--- src/rtl/echo_ranger_pkg.sv ---
// obstacle_pkg: FSM state encoding and default timing constants shared by the echo ranger.
package obstacle_pkg;
  typedef enum logic [2:0] {IDLE, ARMED, MEASURE, DONE, WAIT_LOW, AVG} ranger_state_t;
  localparam int CYCLES_PER_CM_DEF  = 5800;
  localparam int TIMEOUT_CYCLES_DEF = 3_800_000;
endpackage

--- src/rtl/echo_ranger_if.sv ---
// echo_ranger_if: trigger/echo inputs and distance/obstacle outputs of the echo ranger.
interface echo_ranger_if #(parameter int DIST_W = 9);
  logic              trig_i;
  logic              echo_i;
  logic [DIST_W-1:0] dist_cm;
  logic              dist_valid;
  logic              obstacle;
  logic              timeout_err;
  modport master (output trig_i, echo_i, input dist_cm, dist_valid, obstacle, timeout_err);
  modport slave  (input trig_i, echo_i, output dist_cm, dist_valid, obstacle, timeout_err);
endinterface

--- src/rtl/echo_ranger_sync.sv ---
// echo_sync: 2-FF synchronizer for the raw echo pin with rise/fall pulses on the synchronized level.
module echo_sync (
  input  logic clk,
  input  logic rst_n,
  input  logic async_i,
  output logic level_o,
  output logic rise_o,
  output logic fall_o
);
  logic [2:0] sync_q, sync_d;
  always_comb sync_d = {sync_q[1:0], async_i};
  always_ff @(posedge clk or negedge rst_n)
    if (!rst_n) sync_q <= '0;
    else sync_q <= sync_d;
  // bit 2 is the previous synchronized level, used only for edge detection
  assign level_o = sync_q[1];
  assign rise_o  = sync_q[1] & ~sync_q[2];
  assign fall_o  = ~sync_q[1] & sync_q[2];
endmodule

--- src/rtl/echo_ranger.sv ---
// echo_ranger: echo high-time to cm converter with hysteretic obstacle flag.
// Define RANGE_AVG_EN to report a 4-sample moving average instead of the raw reading.
module echo_ranger
  import obstacle_pkg::*;
#(
  parameter int CYCLES_PER_CM  = CYCLES_PER_CM_DEF,
  parameter int TIMEOUT_CYCLES = TIMEOUT_CYCLES_DEF,
  parameter int DIST_W         = 9,
  parameter int NEAR_CM        = 20,
  parameter int HYST_CM        = 3
) (
  input logic          clk,
  input logic          rst_n,
  echo_ranger_if.slave bus
);
  localparam int SUB_W = $clog2(CYCLES_PER_CM);
  localparam int TMO_W = $clog2(TIMEOUT_CYCLES);
  localparam logic [DIST_W:0] NEAR_T = (DIST_W+1)'(NEAR_CM);
  localparam logic [DIST_W:0] CLR_T  = (DIST_W+1)'(NEAR_CM + HYST_CM);
`ifdef RANGE_AVG_EN
  localparam ranger_state_t AFTER_DONE = AVG;
`else
  localparam ranger_state_t AFTER_DONE = IDLE;
`endif
  ranger_state_t     state_q, state_d;
  logic              trig_q, trig_fall, echo_lvl, echo_rise, echo_fall;
  logic [SUB_W-1:0]  sub_cnt_q, sub_cnt_d;
  logic [DIST_W-1:0] cm_cnt_q, cm_cnt_d, dist_q, dist_d, new_dist;
  logic [TMO_W-1:0]  tmo_q, tmo_d;
  logic              valid_q, valid_d, obst_q, obst_d, terr_q, terr_d;
  logic              load, tmo_fail, sub_wrap;
  echo_sync u_sync (
    .clk     (clk),
    .rst_n   (rst_n),
    .async_i (bus.echo_i),
    .level_o (echo_lvl),
    .rise_o  (echo_rise),
    .fall_o  (echo_fall)
  );
  assign trig_fall = trig_q & ~bus.trig_i;
  assign sub_wrap  = sub_cnt_q == SUB_W'(CYCLES_PER_CM - 1);
  // an edge arriving on the last allowed cycle wins over the timeout
  assign tmo_fail  = tmo_q == TMO_W'(TIMEOUT_CYCLES - 1) &&
                     (state_q == ARMED && !echo_rise || state_q == MEASURE && !echo_fall);
  always_ff @(posedge clk or negedge rst_n)
    if (!rst_n) state_q <= IDLE;
    else state_q <= state_d;
  always_comb begin
    state_d = state_q;
    case (state_q)
      IDLE:     state_d = trig_fall ? ARMED : IDLE;
      ARMED:    state_d = echo_rise ? MEASURE : tmo_fail ? IDLE : ARMED;
      MEASURE:  state_d = echo_fall ? DONE : tmo_fail ? WAIT_LOW : MEASURE;
      DONE:     state_d = AFTER_DONE;
      WAIT_LOW: state_d = echo_lvl ? WAIT_LOW : IDLE;
      default:  state_d = IDLE;
    endcase
  end
  always_comb begin
    tmo_d     = (state_q == ARMED && !echo_rise || state_q == MEASURE) ? tmo_q + 1'b1 : '0;
    sub_cnt_d = state_q == ARMED ? '0 : state_q != MEASURE ? sub_cnt_q : sub_wrap ? '0 : sub_cnt_q + 1'b1;
    cm_cnt_d  = state_q == ARMED ? '0 :
                (state_q == MEASURE && sub_wrap && ~&cm_cnt_q) ? cm_cnt_q + 1'b1 : cm_cnt_q;
  end
`ifdef RANGE_AVG_EN
  logic [DIST_W-1:0] hist_q [4];
  logic [DIST_W-1:0] hist_d [4];
  logic [DIST_W+1:0] sum_q, sum_d;
  logic              fill_q, fill_d;
  always_comb begin
    hist_d = hist_q;
    sum_d  = sum_q;
    fill_d = fill_q | (state_q == DONE);
    if (state_q == DONE && fill_q) begin
      hist_d[0] = cm_cnt_q;
      hist_d[1] = hist_q[0];
      hist_d[2] = hist_q[1];
      hist_d[3] = hist_q[2];
      sum_d     = sum_q - (DIST_W+2)'(hist_q[3]) + (DIST_W+2)'(cm_cnt_q);
    end else if (state_q == DONE) begin
      for (int i = 0; i < 4; i++) hist_d[i] = cm_cnt_q;
      sum_d = {cm_cnt_q, 2'b00};
    end
  end
  always_ff @(posedge clk or negedge rst_n)
    if (!rst_n) begin
      hist_q <= '{default: '0};
      sum_q  <= '0;
      fill_q <= 1'b0;
    end else begin
      hist_q <= hist_d;
      sum_q  <= sum_d;
      fill_q <= fill_d;
    end
  assign load     = state_q == DONE;
  assign new_dist = sum_d[DIST_W+1:2];
`else
  // registering on the MEASURE->DONE edge makes dist_valid coincide with DONE
  assign load     = state_q == MEASURE && echo_fall;
  assign new_dist = cm_cnt_d;
`endif
  always_comb begin
    dist_d  = load ? new_dist : dist_q;
    valid_d = load;
    terr_d  = tmo_fail;
    obst_d  = tmo_fail ? 1'b0 : !load ? obst_q :
              ({1'b0, new_dist} < NEAR_T) ? 1'b1 : ({1'b0, new_dist} >= CLR_T) ? 1'b0 : obst_q;
  end
  always_ff @(posedge clk or negedge rst_n)
    if (!rst_n) begin
      trig_q    <= 1'b0;
      tmo_q     <= '0;
      sub_cnt_q <= '0;
      cm_cnt_q  <= '0;
      dist_q    <= '0;
      valid_q   <= 1'b0;
      obst_q    <= 1'b0;
      terr_q    <= 1'b0;
    end else begin
      trig_q    <= bus.trig_i;
      tmo_q     <= tmo_d;
      sub_cnt_q <= sub_cnt_d;
      cm_cnt_q  <= cm_cnt_d;
      dist_q    <= dist_d;
      valid_q   <= valid_d;
      obst_q    <= obst_d;
      terr_q    <= terr_d;
    end
  assign bus.dist_cm     = dist_q;
  assign bus.dist_valid  = valid_q;
  assign bus.obstacle    = obst_q;
  assign bus.timeout_err = terr_q;
endmodule

--- src/flat_wrapper.sv ---
// flat-port wrapper written by rule: the top's interface ports become plain ports
module echo_ranger_flat import obstacle_pkg::*;
#(
  parameter int CYCLES_PER_CM  = CYCLES_PER_CM_DEF,
  parameter int TIMEOUT_CYCLES = TIMEOUT_CYCLES_DEF,
  parameter int DIST_W         = 9,
  parameter int NEAR_CM        = 20,
  parameter int HYST_CM        = 3
)
  (clk, rst_n, bus_trig_i, bus_echo_i, bus_dist_cm, bus_dist_valid, bus_obstacle, bus_timeout_err);
  echo_ranger_if #(.DIST_W(DIST_W)) bus_i ();
  input logic clk;
  input logic rst_n;
  input wire logic [$bits(bus_i.trig_i)-1:0] bus_trig_i;
  input wire logic [$bits(bus_i.echo_i)-1:0] bus_echo_i;
  output wire logic [$bits(bus_i.dist_cm)-1:0] bus_dist_cm;
  output wire logic [$bits(bus_i.dist_valid)-1:0] bus_dist_valid;
  output wire logic [$bits(bus_i.obstacle)-1:0] bus_obstacle;
  output wire logic [$bits(bus_i.timeout_err)-1:0] bus_timeout_err;
  assign bus_i.trig_i = bus_trig_i;
  assign bus_i.echo_i = bus_echo_i;
  assign bus_dist_cm = bus_i.dist_cm;
  assign bus_dist_valid = bus_i.dist_valid;
  assign bus_obstacle = bus_i.obstacle;
  assign bus_timeout_err = bus_i.timeout_err;
  echo_ranger #(.CYCLES_PER_CM(CYCLES_PER_CM), .TIMEOUT_CYCLES(TIMEOUT_CYCLES), .DIST_W(DIST_W), .NEAR_CM(NEAR_CM), .HYST_CM(HYST_CM)) u_core (.clk(clk), .rst_n(rst_n), .bus(bus_i));
endmodule
--- config.mk ---
export PLATFORM = asap7
export DESIGN_NAME = echo_ranger_flat
export DESIGN_NICKNAME = d
export VERILOG_FILES = /design/src/rtl/echo_ranger_pkg.sv /design/src/rtl/echo_ranger_if.sv /design/src/rtl/echo_ranger_sync.sv /design/src/rtl/echo_ranger.sv /design/src/flat_wrapper.sv
export SDC_FILE = /design/constraint.sdc
export NUM_CORES = 1
export LEC_CHECK = 0
export BUFFER_PORTS_ARGS = -buffer_cell BUFx3_ASAP7_75t_R
export CORE_ASPECT_RATIO = 0.75
export CORE_MARGIN = 1
export CORE_UTILIZATION = 50
export CORNER = WC
export DETAILED_ROUTE_END_ITERATION = 10
export PLACE_DENSITY_LB_ADDON = 0.15
export SLEW_MARGIN = 10
export SYNTH_ARGS = -nofsm -noshare
export SYNTH_HDL_FRONTEND = slang
export SYNTH_SLANG_ARGS = --single-unit
--- constraint.sdc ---
# times in ps, capacitances in fF
create_clock -name clk -period 640 [get_ports clk]
set_clock_uncertainty 15 [all_clocks]
set_input_delay 64 -clock clk [delete_from_list [all_inputs] [get_ports clk]]
set_output_delay 64 -clock clk [all_outputs]
set_load 1 [all_outputs]
[Word-level counts from Yosys, hierarchy flattened]
Index checks and enable logic that the tools add are counted.
Cells by class
  equality and inequality tests: 7
  magnitude comparators: 2
  $add $sub $neg: 3
  reduce and logical (&&, ||, !) cells: 16
  bitwise logic cells: 6
  multiplexer cells: 17
Operators by type and width (number)
  $mux W13: 3
  $add A22 B1 Y22 const B: 1
  $eq A22 B22 Y1 const B: 1
  $mux W22: 1
  $mux W9: 2
  $add A13 B1 Y13 const B: 1
  $eq A13 B13 Y1 const B: 1
  $mux W3: 4
  $pmux W3 S4: 1
  $add A9 B1 Y9 const B: 1
  $ge A9 B5 Y1 const B: 1
  $lt A9 B5 Y1 const B: 1
  $reduce_and A9 Y1: 1
  $logic_and A1 B1 Y1: 6
  $mux W1: 6
  $and A1 B1 Y1: 3
  $eq A3 B1 Y1 const B: 1
  $eq A3 B2 Y1 const B: 1
  $eq A3 B3 Y1 const B: 1
  $logic_not A1 Y1: 3
  $logic_not A3 Y1: 1
  $ne A3 B2 Y1 const B: 1
  $not A1 Y1: 3
  $reduce_bool A3 Y1: 1
  4 further kinds: 5
Storage, ports and cells
  register bits after elaboration: 63
  output and inout bits: 12

[Depth between registers and ports, before layout]
Gate-level depths: netlist (run 1).
  word-level depth: 10
  gate-level depth with buffers: 11

[Hierarchy]
Synthesis (run 1) repeated with hierarchy kept, for this count alone.
Unflattened totals
  cells, all modules: 307
  area total of the unflattened synthesis: 45.927 um^2
Modules (own cells, without submodules)
  echo_ranger: sequential area each 22.745 um^2, cells an instance 299, times used 1, area an instance 44.382 um^2
  echo_sync: sequential area each 1.137 um^2, cells an instance 8, times used 1, area an instance 1.545 um^2

[Worst setup path before layout (run 1)]
OpenSTA, ideal clock, no wires.
  path type: register to register
  start point: register u_core.tmo_q[1]
  end point: register u_core.tmo_q[21]
  arrival: 590.9 ps
  clock period less this slack: 639.8 ps
  setup slack: 0.2 ps
  buffers on the path: 0
  stages on the path, launching flop included: 8
  path through: DFFASRHQNx1 -> OR5x1 -> OR5x1 -> OR3x1 -> OR5x1 -> OR3x1 -> XOR2x2 -> AND2x2
Between the ends
  word-level cells in the longest chain between the ends: 2
Ends and longest elaborated chain
  start: declaration: line echo_ranger.sv:29  | logic [TMO_W-1:0] tmo_q, tmo_d;
  start signal: assignment: line echo_ranger.sv:121  | tmo_q <= tmo_d;
  $add A22 B1 Y22: line echo_ranger.sv:60  | tmo_d = (state_q == ARMED && !echo_rise || state_q == MEASURE) ? tmo_q + 1'b1 : '0;
  $mux W22: line echo_ranger.sv:60
  net u_core.tmo_d[21]: line echo_ranger.sv:29
The timed path passes the listed nets, and every way through them passes these cells.
A chain may end at the register's enable or synchronous reset.

[Final worst setup path (run 1)]
  start point: register u_core.tmo_q[2]
  end point: register u_core.tmo_q[21]
Same word-level chain as after synthesis.

==> summary.txt, run 1 <==
Run status
  – Status: complete, no violations

CTS
  – H-tree levels: 3
  – Root Buffer: BUFx4
  – Total clock sinks: 63
  – Clock latency at the later pin of the worst-skew pair: 90 ps
  – Reg clk slew, reported paths: 30 ps
  – Setup bufs post-CTS: 0
  – CTS Buffer Depth: 2
  – Post-cts resize count: 0
  – CTS tree: done
  – Total CTS buffers: 9

Yosys
  – Sequential area share after synthesis: 51.8%
  – Syn. warnings: 1
  – Synth Cell Area: 46.1 um2
  – Top cell type by total area after synthesis: DFFASRHQNx1
  – Share of the synthesized area in the top cell type: 51.8%
  – Syn avg cell area: 0.147 um2
  – FF+latch count, synth: 63
  – Post-synthesis cell count: 314
  – Dominant cells by area after synthesis: DFFASRHQNx1, AND3x1, NAND2x1
  – Count of different cell masters after synthesis: 25

Worst setup path
  – CP arrival: 646 ps
  – Kind of critical path: flip-flop to flip-flop
  – Kind of start point of the critical path: flip-flop
  – Worst endpoint required time: 685 ps
  – Critical path fanouts, max: 4
  – Setup crit end kind: flip-flop

Route
  – Via density: 6.59
  – DRC: 0
  – DR iter-0 viols: 95
  – Post-DRT Antenna Nets: 0
  – Per-cell routed wire length: 1.66 um
  – Routed wire length: 775 um
  – DRT Pass-1 Iters: 2
  – Routed vias: 3078

Timing
  – Fin. Hold Viols: 0
  – Hold Slack: 7.07 ps
  – Worst Tran Pin Value: 223 ps
  – Slew Viols, Final: 0
  – RSZ-0062 raised after global routing: no
  – Crit path time final: 601 ps
  – Max Clk Rate: 1.66 GHz
  – Setup WS post-layout: 39.4 ps
  – # setup viols final: 0
  – Setup TNS: 0 ps
  – Fin crit share: 93.8%
  – Headroom to the max-slew limit: 30.3%

Pwr
  – Internal power: 120 uW
  – Sw frac: 36.2%
  – Net Switching: 68.2 uW
  – Combinational power share: 30.7%
  – Seq pwr share: 34.7%
  – Peak VDD IR: 0.00222 V
  – PD cells: 3520 nW/um2
  – Leakage power: 0.542 uW
  – Clk pwr share: 34.7%

Place
  – Hpwl dp: 528 um
  – Dpl ws: 46.0 ps
  – RePlAce Congestion: 0.531
  – IO Port Bufs: 15
  – Placed Area: 51.7 um2

Die
  – Die area: 135 um2
  – Die W: 13.1 um
  – Core Area: 89.2 um2
  – Starting Density: 51.7%
  – Die height: 10.3 um
  – Core Rows: 30
  – IO Pins: 16

Global route
  – GR Overflow Total: 0
  – Vias in the first global route: 2729
  – First-pass GRT wire length: 1.28 mm
  – Total Routing Usage GR: 7.37%
  – Largest net degree at the start of global routing: 45

Layout
  – Area grow syn2layout: 16.4%
  – # diodes: 0
  – Design Area, Final: 53.6 um2
  – Layout Nets: 408
  – Filler Cells Inserted: 493
  – Share of layout cells above drive strength 1: 26.3%
  – Post-layout util: 60.1%

Worst hold path
  – Hold crit path type: input pin to asynchronous set/reset pin

Flow run
  – Max_cap viols: 0
-- flip-flops by register name, summed over array words and instances (netlist names) --
signal,cells
u_core.bus.obstacle,1
u_core.trig_q,1
u_core.sub_cnt_q,13
u_core.bus.dist_valid,1
u_core.u_sync.sync_q,3
u_core.tmo_q,22
u_core.cm_cnt_q,9
u_core.state_q,3
u_core.bus.timeout_err,1
u_core.bus.dist_cm,9
-- final timing paths --
path | from | to | slack, ps | depth (start not counted)
max reg2reg | u_core.tmo_q[2] | u_core.tmo_q[21] | 39 | 7
min in group clk | bus_echo_i | u_core.u_sync.sync_q[0] | 9 | 3
min reg2reg | u_core.u_sync.sync_q[0] | u_core.u_sync.sync_q[1] | 54 | 1
max in group asynchronous | rst_n | u_core.tmo_q[8] | 441 | 3
max | u_core.tmo_q[2] | u_core.tmo_q[21] | 39 | 7
min | rst_n | u_core.sub_cnt_q[8] | 7 | 2
-- metal layers --
layer	GRT usage (%)	wire length, um
M2	18.8	332
M3	12.7	354
M4	2.84	71
M5	2.35	16
M6	0	0
M7	0	0
-- cells by family after synthesis --
logic type      share of synthesized area [%]
simple gates                             26.9
flops                                    51.8
compound gates                           13.6
buf+inv                                  5.53
xor+xnor                                 2.09
other cells                            0.0949
-- through the flow --
stage / std cells / power (uW)
finish: 467 / 189
detailed placement: 448 / 124
global placement: 448 / 123
CTS: 467 / 189
global route: 467 / 195
floorplan: 376 / 117
-- power by group through the flow --
stage          combinational, uW  clock (uW)  sequential (uW)
3_3_place_gp                56.5           0             66.7
6_report                    57.8        65.4             65.4
5_1_grt                     61.0        68.5             65.6
2_1_floorplan               48.1           0             68.5
4_1_cts                     57.9        66.0             65.3
3_5_place_dp                57.3           0             66.8
-- synthesized netlist by cell type (all sizes together) --
cell,n
OR5,8
OA21,12
AND2,22
NOR2,7
OA211,1
BUF,14
NAND2,23
OAI21,16
OA22,2
AO221,1
AND4,1
AND3,24
AOI21,2
OR4,10
AND5,1
AO21,22
OR2,18
AO32,2
TIEHI,1
XOR2,6
OR3,21
INV,35
NOR3,1
AO31,1
DFFASRHQN,63
-- critical path: stages (launching register included) --
cell         delay (ps)
DFFASRHQNx1         107
OR5x1                82
OR5x1                81
OR3x1                52
OR5x1                95
OR3x1                58
XOR2x2               52
AND2x2               28
-- layout make-up --
type,instances,area (um2),area share (%)
tap,60,1.75,3.26
clock buffer,14,1.62,3.02
timing repair buffer,31,2.48,4.62
sequential,63,23.9,44.5
multi-input combinational,201,19.6,36.6
tie,63,2.76,5.14
inverter,35,1.53,2.85
-- layout by cell type, fill, tap and decap left out, types with 2 or more instances in the layout --
cell type / netlist / layout
BUFx4: 0 / 9
AO32x1: 2 / 2
OR2x2: 18 / 18
OR4x1: 10 / 10
BUFx8: 0 / 2
AND3x1: 24 / 24
INVx1: 35 / 35
AND2x2: 22 / 22
AOI21x1: 2 / 2
BUFx2: 14 / 18
OR5x1: 8 / 8
NAND2x1: 23 / 23
DFFASRHQNx1: 63 / 63
OA21x2: 12 / 12
TIEHIx1: 1 / 63
XOR2x2: 6 / 6
BUFx3: 0 / 15
OA22x2: 2 / 2
OAI21x1: 16 / 16
AO21x1: 22 / 22
NOR2x1: 7 / 7
OR3x1: 21 / 21
-- what timing repair did --
| action | 4_1_cts | 5_1_grt |
|---|---|---|
| hold buffers | 5 | 0 |
| hold endpoints to repair | 32 | 0 |
| endpoints found under the setup margin | 0 | 0 |
(Power assumes the default switching activity.)
==> run 2, diff against run 1 <==
--- a/config.mk
+++ b/config.mk
@@ -8,7 +8,7 @@
 export BUFFER_PORTS_ARGS = -buffer_cell BUFx3_ASAP7_75t_R
 export CORE_ASPECT_RATIO = 0.75
 export CORE_MARGIN = 1
-export CORE_UTILIZATION = 50
+export CORE_UTILIZATION = 55
 export CORNER = WC
 export DETAILED_ROUTE_END_ITERATION = 10
 export PLACE_DENSITY_LB_ADDON = 0.15
==> summary.txt, run 2 (synthesis gave the netlist of run 1 again) <==
Die
  – Die W: 12.6 um
  – Die area: 125 um2
  – IO Pins: 16
  – Core Area: 82.4 um2
  – Core Rows: 29
  – Starting Density: 55.9%
  – Die height: 9.93 um

Layout
  – Area grow syn2layout: 16.8%
  – Non-filler cells, final: 471
  – Share of layout cells above drive strength 1: 27.4%
  – Filler Cells Inserted: 445
  – Biggest regs: u_core.tmo_q: 22 flops, u_core.sub_cnt_q: 13 flops
  – Largest Register: u_core.tmo_q
  – # diodes: 0
  – Most frequent cells in the layout: DFFASRHQNx1, TIEHIx1, INVx1, BUFx2, AND3x1
  – Layout Nets: 412
  – Max reg flops: 22

Timing
  – Headroom to the max-slew limit: 48.4%
  – Worst Tran Pin Value: 165 ps
  – # setup viols final: 0
  – Setup TNS: 0 ps
  – Crit path time final: 604 ps
  – Max Clk Rate: 1.65 GHz
  – RSZ-0062 raised after global routing: no
  – Slew Viols, Final: 0
  – Fin crit share: 94.4%
  – Fin. Hold Viols: 0

Route
  – Via density: 6.61
  – Per-cell routed wire length: 1.65 um
  – Post-DRT Antenna Nets: 0
  – DR iter-0 viols: 89
  – Routed vias: 3114
  – Routed wire length: 776 um
  – DRC: 0
  – DRT Pass-1 Iters: 3

Worst setup path
  – End point of the critical path: u_core.tmo_q[21]
  – RR Endpoint: u_core.tmo_q[21]
  – Setup crit end kind: flip-flop
  – Kind of start point of the critical path: flip-flop
  – Reg2reg start: u_core.tmo_q[2]
  – R2R cell count: 7
  – Reg2reg setup slack: 36 ps
  – CP arrival: 657 ps
  – Critical path fanouts, max: 4
  – Kind of critical path: flip-flop to flip-flop
  – Worst endpoint required time: 693 ps
  – Crit. Startpoint: u_core.tmo_q[2]

CTS
  – H-tree levels: 3
  – Clock latency at the later pin of the worst-skew pair: 95 ps
  – Hold buffer count at CTS: 9
  – Total CTS buffers: 9
  – CTS tree: done
  – Root Buffer: BUFx2
  – CTS Buffer Depth: 2
  – Setup bufs post-CTS: 0
  – Post-cts resize count: 0
  – Reg clk slew, reported paths: 54 ps
  – Total clock sinks: 63

Place
  – Post-placement cell count: 446
  – RePlAce Congestion: 0.526
  – IO Port Bufs: 15
  – Hpwl dp: 560 um

Worst hold path
  – Hold crit path type: input pin to asynchronous set/reset pin

Global route
  – Total Routing Usage GR: 7.89%
  – Largest net degree at the start of global routing: 35
  – GR Overflow Total: 0
  – Vias in the first global route: 2823
  – First-pass GRT wire length: 1.29 mm

Run status
  – Status: complete, no violations

Pwr
  – Leakage power: 0.544 uW
  – PD cells: 3440 nW/um2
  – Peak VDD IR: 0.00170 V

Flow run
  – Max_cap viols: 0
==> run 2: area by class of cell <==
type,count,area (um2),share of cell area (%)
Clock buffer,13,1.31,2.44
Clock inverter,3,0.277,0.514
Inverter,35,1.53,2.84
Multi-Input combinational cell,201,19.6,36.4
Sequential cell,63,23.9,44.4
Tap cell,58,1.69,3.14
Tie cell,63,2.76,5.12
Timing Repair Buffer,35,2.77,5.14
==> run 2: where the power goes <==
group          internal, uW  switching [uW]
sequential             61.2            3.57
clock                  28.6            33.8
combinational          23.2            34.2
==> run 2: critical path, cell delays in order (launching register included) <==
cell         delay (ps)
DFFASRHQNx1         115
OR5x1                83
OR5x1                80
OR3x1                53
OR5x1                95
OR3x1                58
XOR2x2               52
AND2x2               27
==> run 2: worst min-delay path by stage <==
| stage | to | depth (start not counted) | startpoint | slack, ps |
|---|---|---|---|---|
| after floorplan | u_core.bus.dist_cm[0] | 0 | rst_n | 21 |
| after global placement | u_core.u_sync.sync_q[0] | 1 | bus_echo_i | 54 |
| after detailed placement | u_core.u_sync.sync_q[0] | 1 | bus_echo_i | 54 |
| final | u_core.state_q[1] | 3 | rst_n | 13 |
| after CTS | u_core.tmo_q[9] | 3 | rst_n | 13 |
| after global routing | u_core.tmo_q[8] | 3 | rst_n | 12 |
==> run 2: routing by layer <==
layer	track usage, %	vias to the layer above	wire length (um)
M2	18.9	1753	319
M4	2.95	20	62
M1	-	1184	-
M5	1.71	0	14
M6	0	0	0
M3	15.2	157	380
M7	0	-	0
==> run 2: stage by stage <==
step                setup WS, ps  hold WS (ps)  area, um2  power, uW  utilization (%)
floorplan                  0.217          20.8       48.8        117                -
global placement            52.6          53.7       51.6        123             62.6
detailed placement          45.5          53.9       51.6        123             62.6
CTS                         37.6          12.8       53.8        186             65.3
global route                25.2          12.4       53.8        192             65.3
finish                      35.5          13.1       53.8        185             65.3
==> run 3, diff against run 2 <==
--- a/config.mk
+++ b/config.mk
@@ -6,7 +6,6 @@
 export NUM_CORES = 1
 export LEC_CHECK = 0
 export BUFFER_PORTS_ARGS = -buffer_cell BUFx3_ASAP7_75t_R
-export CORE_ASPECT_RATIO = 0.75
 export CORE_MARGIN = 1
 export CORE_UTILIZATION = 55
 export CORNER = WC
==> summary.txt, run 3 (synthesis gave the netlist of run 1 again) <==
Layout
  – Largest Register: u_core.tmo_q
  – Biggest regs: u_core.tmo_q: 22 flops, u_core.sub_cnt_q: 13 flops
  – Layout Nets: 411
  – Area of the multi-input gates: 19.6 um2
  – Filler Cells Inserted: 426
  – # diodes: 0
  – Sequential cell area: 23.9 um2
  – Most frequent cells in the layout: DFFASRHQNx1, TIEHIx1, INVx1, BUFx2, AND3x1
  – Post-layout util: 66.5%
  – Share of layout cells above drive strength 1: 27.2%
  – Area grow syn2layout: 17.4%
  – Max reg flops: 22

CTS
  – H-tree levels: 3
  – Reg clk slew, reported paths: 51 ps
  – Hold buffer count at CTS: 9
  – Clock latency at the later pin of the worst-skew pair: 96 ps
  – CTS Buffer Depth: 2
  – Total CTS buffers: 9
  – Setup bufs post-CTS: 0
  – Total clock sinks: 63
  – Post-cts resize count: 0
  – Root Buffer: BUFx2
  – CTS tree: done

Worst setup path
  – Kind of start point of the critical path: flip-flop
  – Setup crit end kind: flip-flop
  – R2R cell count: 7
  – Kind of critical path: flip-flop to flip-flop
  – Worst endpoint required time: 699 ps
  – Critical path fanouts, max: 4
  – CP arrival: 655 ps

Timing
  – Crit path time final: 596 ps
  – Slew Viols, Final: 0
  – Fin crit share: 93.1%
  – Worst Tran Pin Value: 176 ps
  – Max Clk Rate: 1.68 GHz
  – # setup viols final: 0
  – Setup TNS: 0 ps
  – Fin. Hold Viols: 0
  – RSZ-0062 raised after global routing: no
  – Headroom to the max-slew limit: 45.0%

Pwr
  – Clk pwr share: 34.8%
  – Internal power: 117 uW
  – Net Switching: 71.6 uW
  – Leakage power: 0.545 uW
  – Seq pwr share: 34.4%
  – Peak VDD IR: 0.00115 V
  – Combinational power share: 30.7%
  – PD cells: 3490 nW/um2
  – Sw frac: 37.9%

Place
  – RePlAce Congestion: 0.547
  – IO Port Bufs: 15
  – Hpwl dp: 541 um

Global route
  – Total Routing Usage GR: 8.05%
  – GR Overflow Total: 0
  – Vias in the first global route: 2862
  – First-pass GRT wire length: 1.28 mm
  – Largest net degree at the start of global routing: 37

Die
  – Core Rows: 33
  – Die height: 11.2 um
  – Die area: 124 um2
  – Starting Density: 56.7%
  – Die W: 11.2 um
  – IO Pins: 16
  – Core Area: 81.3 um2

Route
  – DRT M2 WL: 283 um
  – DRT Pass-1 Iters: 4
  – Routed vias: 3039
  – DR iter-0 viols: 41
  – DRC: 0
  – Per-cell routed wire length: 1.61 um
  – Via density: 6.36
  – M3 WL: 415 um
  – M4 wire length: 52 um
  – Post-DRT Antenna Nets: 0
  – Routed wire length: 771 um

Flow run
  – Max_cap viols: 0

Run status
  – Status: complete, no violations

Worst hold path
  – Hold crit path type: input pin to asynchronous set/reset pin
## run 3: changes by cell type in the layout (fill, tap and decap cells not counted), sizes merged
cell  previous run  this run
BUF             48        47
## run 3: path summary, 6_finish.rpt
kind	slack (ps)	start	to
hold / removal	15	rst_n	u_core.cm_cnt_q[5]
setup reg to reg	44	u_core.tmo_q[2]	u_core.tmo_q[21]
min in group clk	24	bus_echo_i	u_core.u_sync.sync_q[0]
setup / recovery	44	u_core.tmo_q[2]	u_core.tmo_q[21]
hold reg to reg	52	u_core.u_sync.sync_q[0]	u_core.u_sync.sync_q[1]
max in group asynchronous	430	rst_n	u_core.state_q[0]
## run 3: layout make-up
type                            instances  area share, %
Clock buffer                           13           2.67
Multi-Input combinational cell        201           36.3
Tap cell                               66           3.56
Clock inverter                          3          0.458
Tie cell                               63           5.09
Timing Repair Buffer                   34           4.99
Inverter                               35           2.83
Sequential cell                        63           44.1
## run 3: power groups by stage
stage / clock, uW / combinational, uW / sequential [uW]
finish: 65.7 / 57.9 / 65.0
global route: 69.4 / 61.1 / 65.3
CTS: 66.3 / 57.8 / 64.9
detailed placement: 0 / 56.9 / 66.8
global placement: 0 / 56.1 / 66.7
floorplan: 0 / 48.1 / 68.5
## run 3: worst max-delay path: stages, from the launching register on
cell and delay, ps:
DFFASRHQNx1 112, OR5x1 82, OR5x1 80, OR3x1 53
OR5x1 95, OR3x1 58, XOR2x2 52, AND2x2 28
## run 3: metrics by stage
step / cells / hold WS [ps] / total power, uW / instance area, um2 / worst slack, ps
after floorplan: 376 / 20.8 / 117 / 48.8 / 0.217
after global placement: 453 / 52.3 / 123 / 51.8 / 50.7
after detailed placement: 453 / 53.7 / 124 / 51.8 / 47.9
after CTS: 478 / 13.8 / 189 / 54.1 / 44.7
after global routing: 478 / 12.6 / 196 / 54.1 / 33.7
final: 478 / 15.2 / 189 / 54.1 / 44.1
## run 3: metal layers
layer	up-vias	GRT usage, %	part of all wire [%]
M1	1182	-	-
M5	0	3.09	2.7
M6	0	0	0
M4	25	1.86	6.7
M3	114	16.5	54
M2	1718	17.9	37
M7	-	0	0
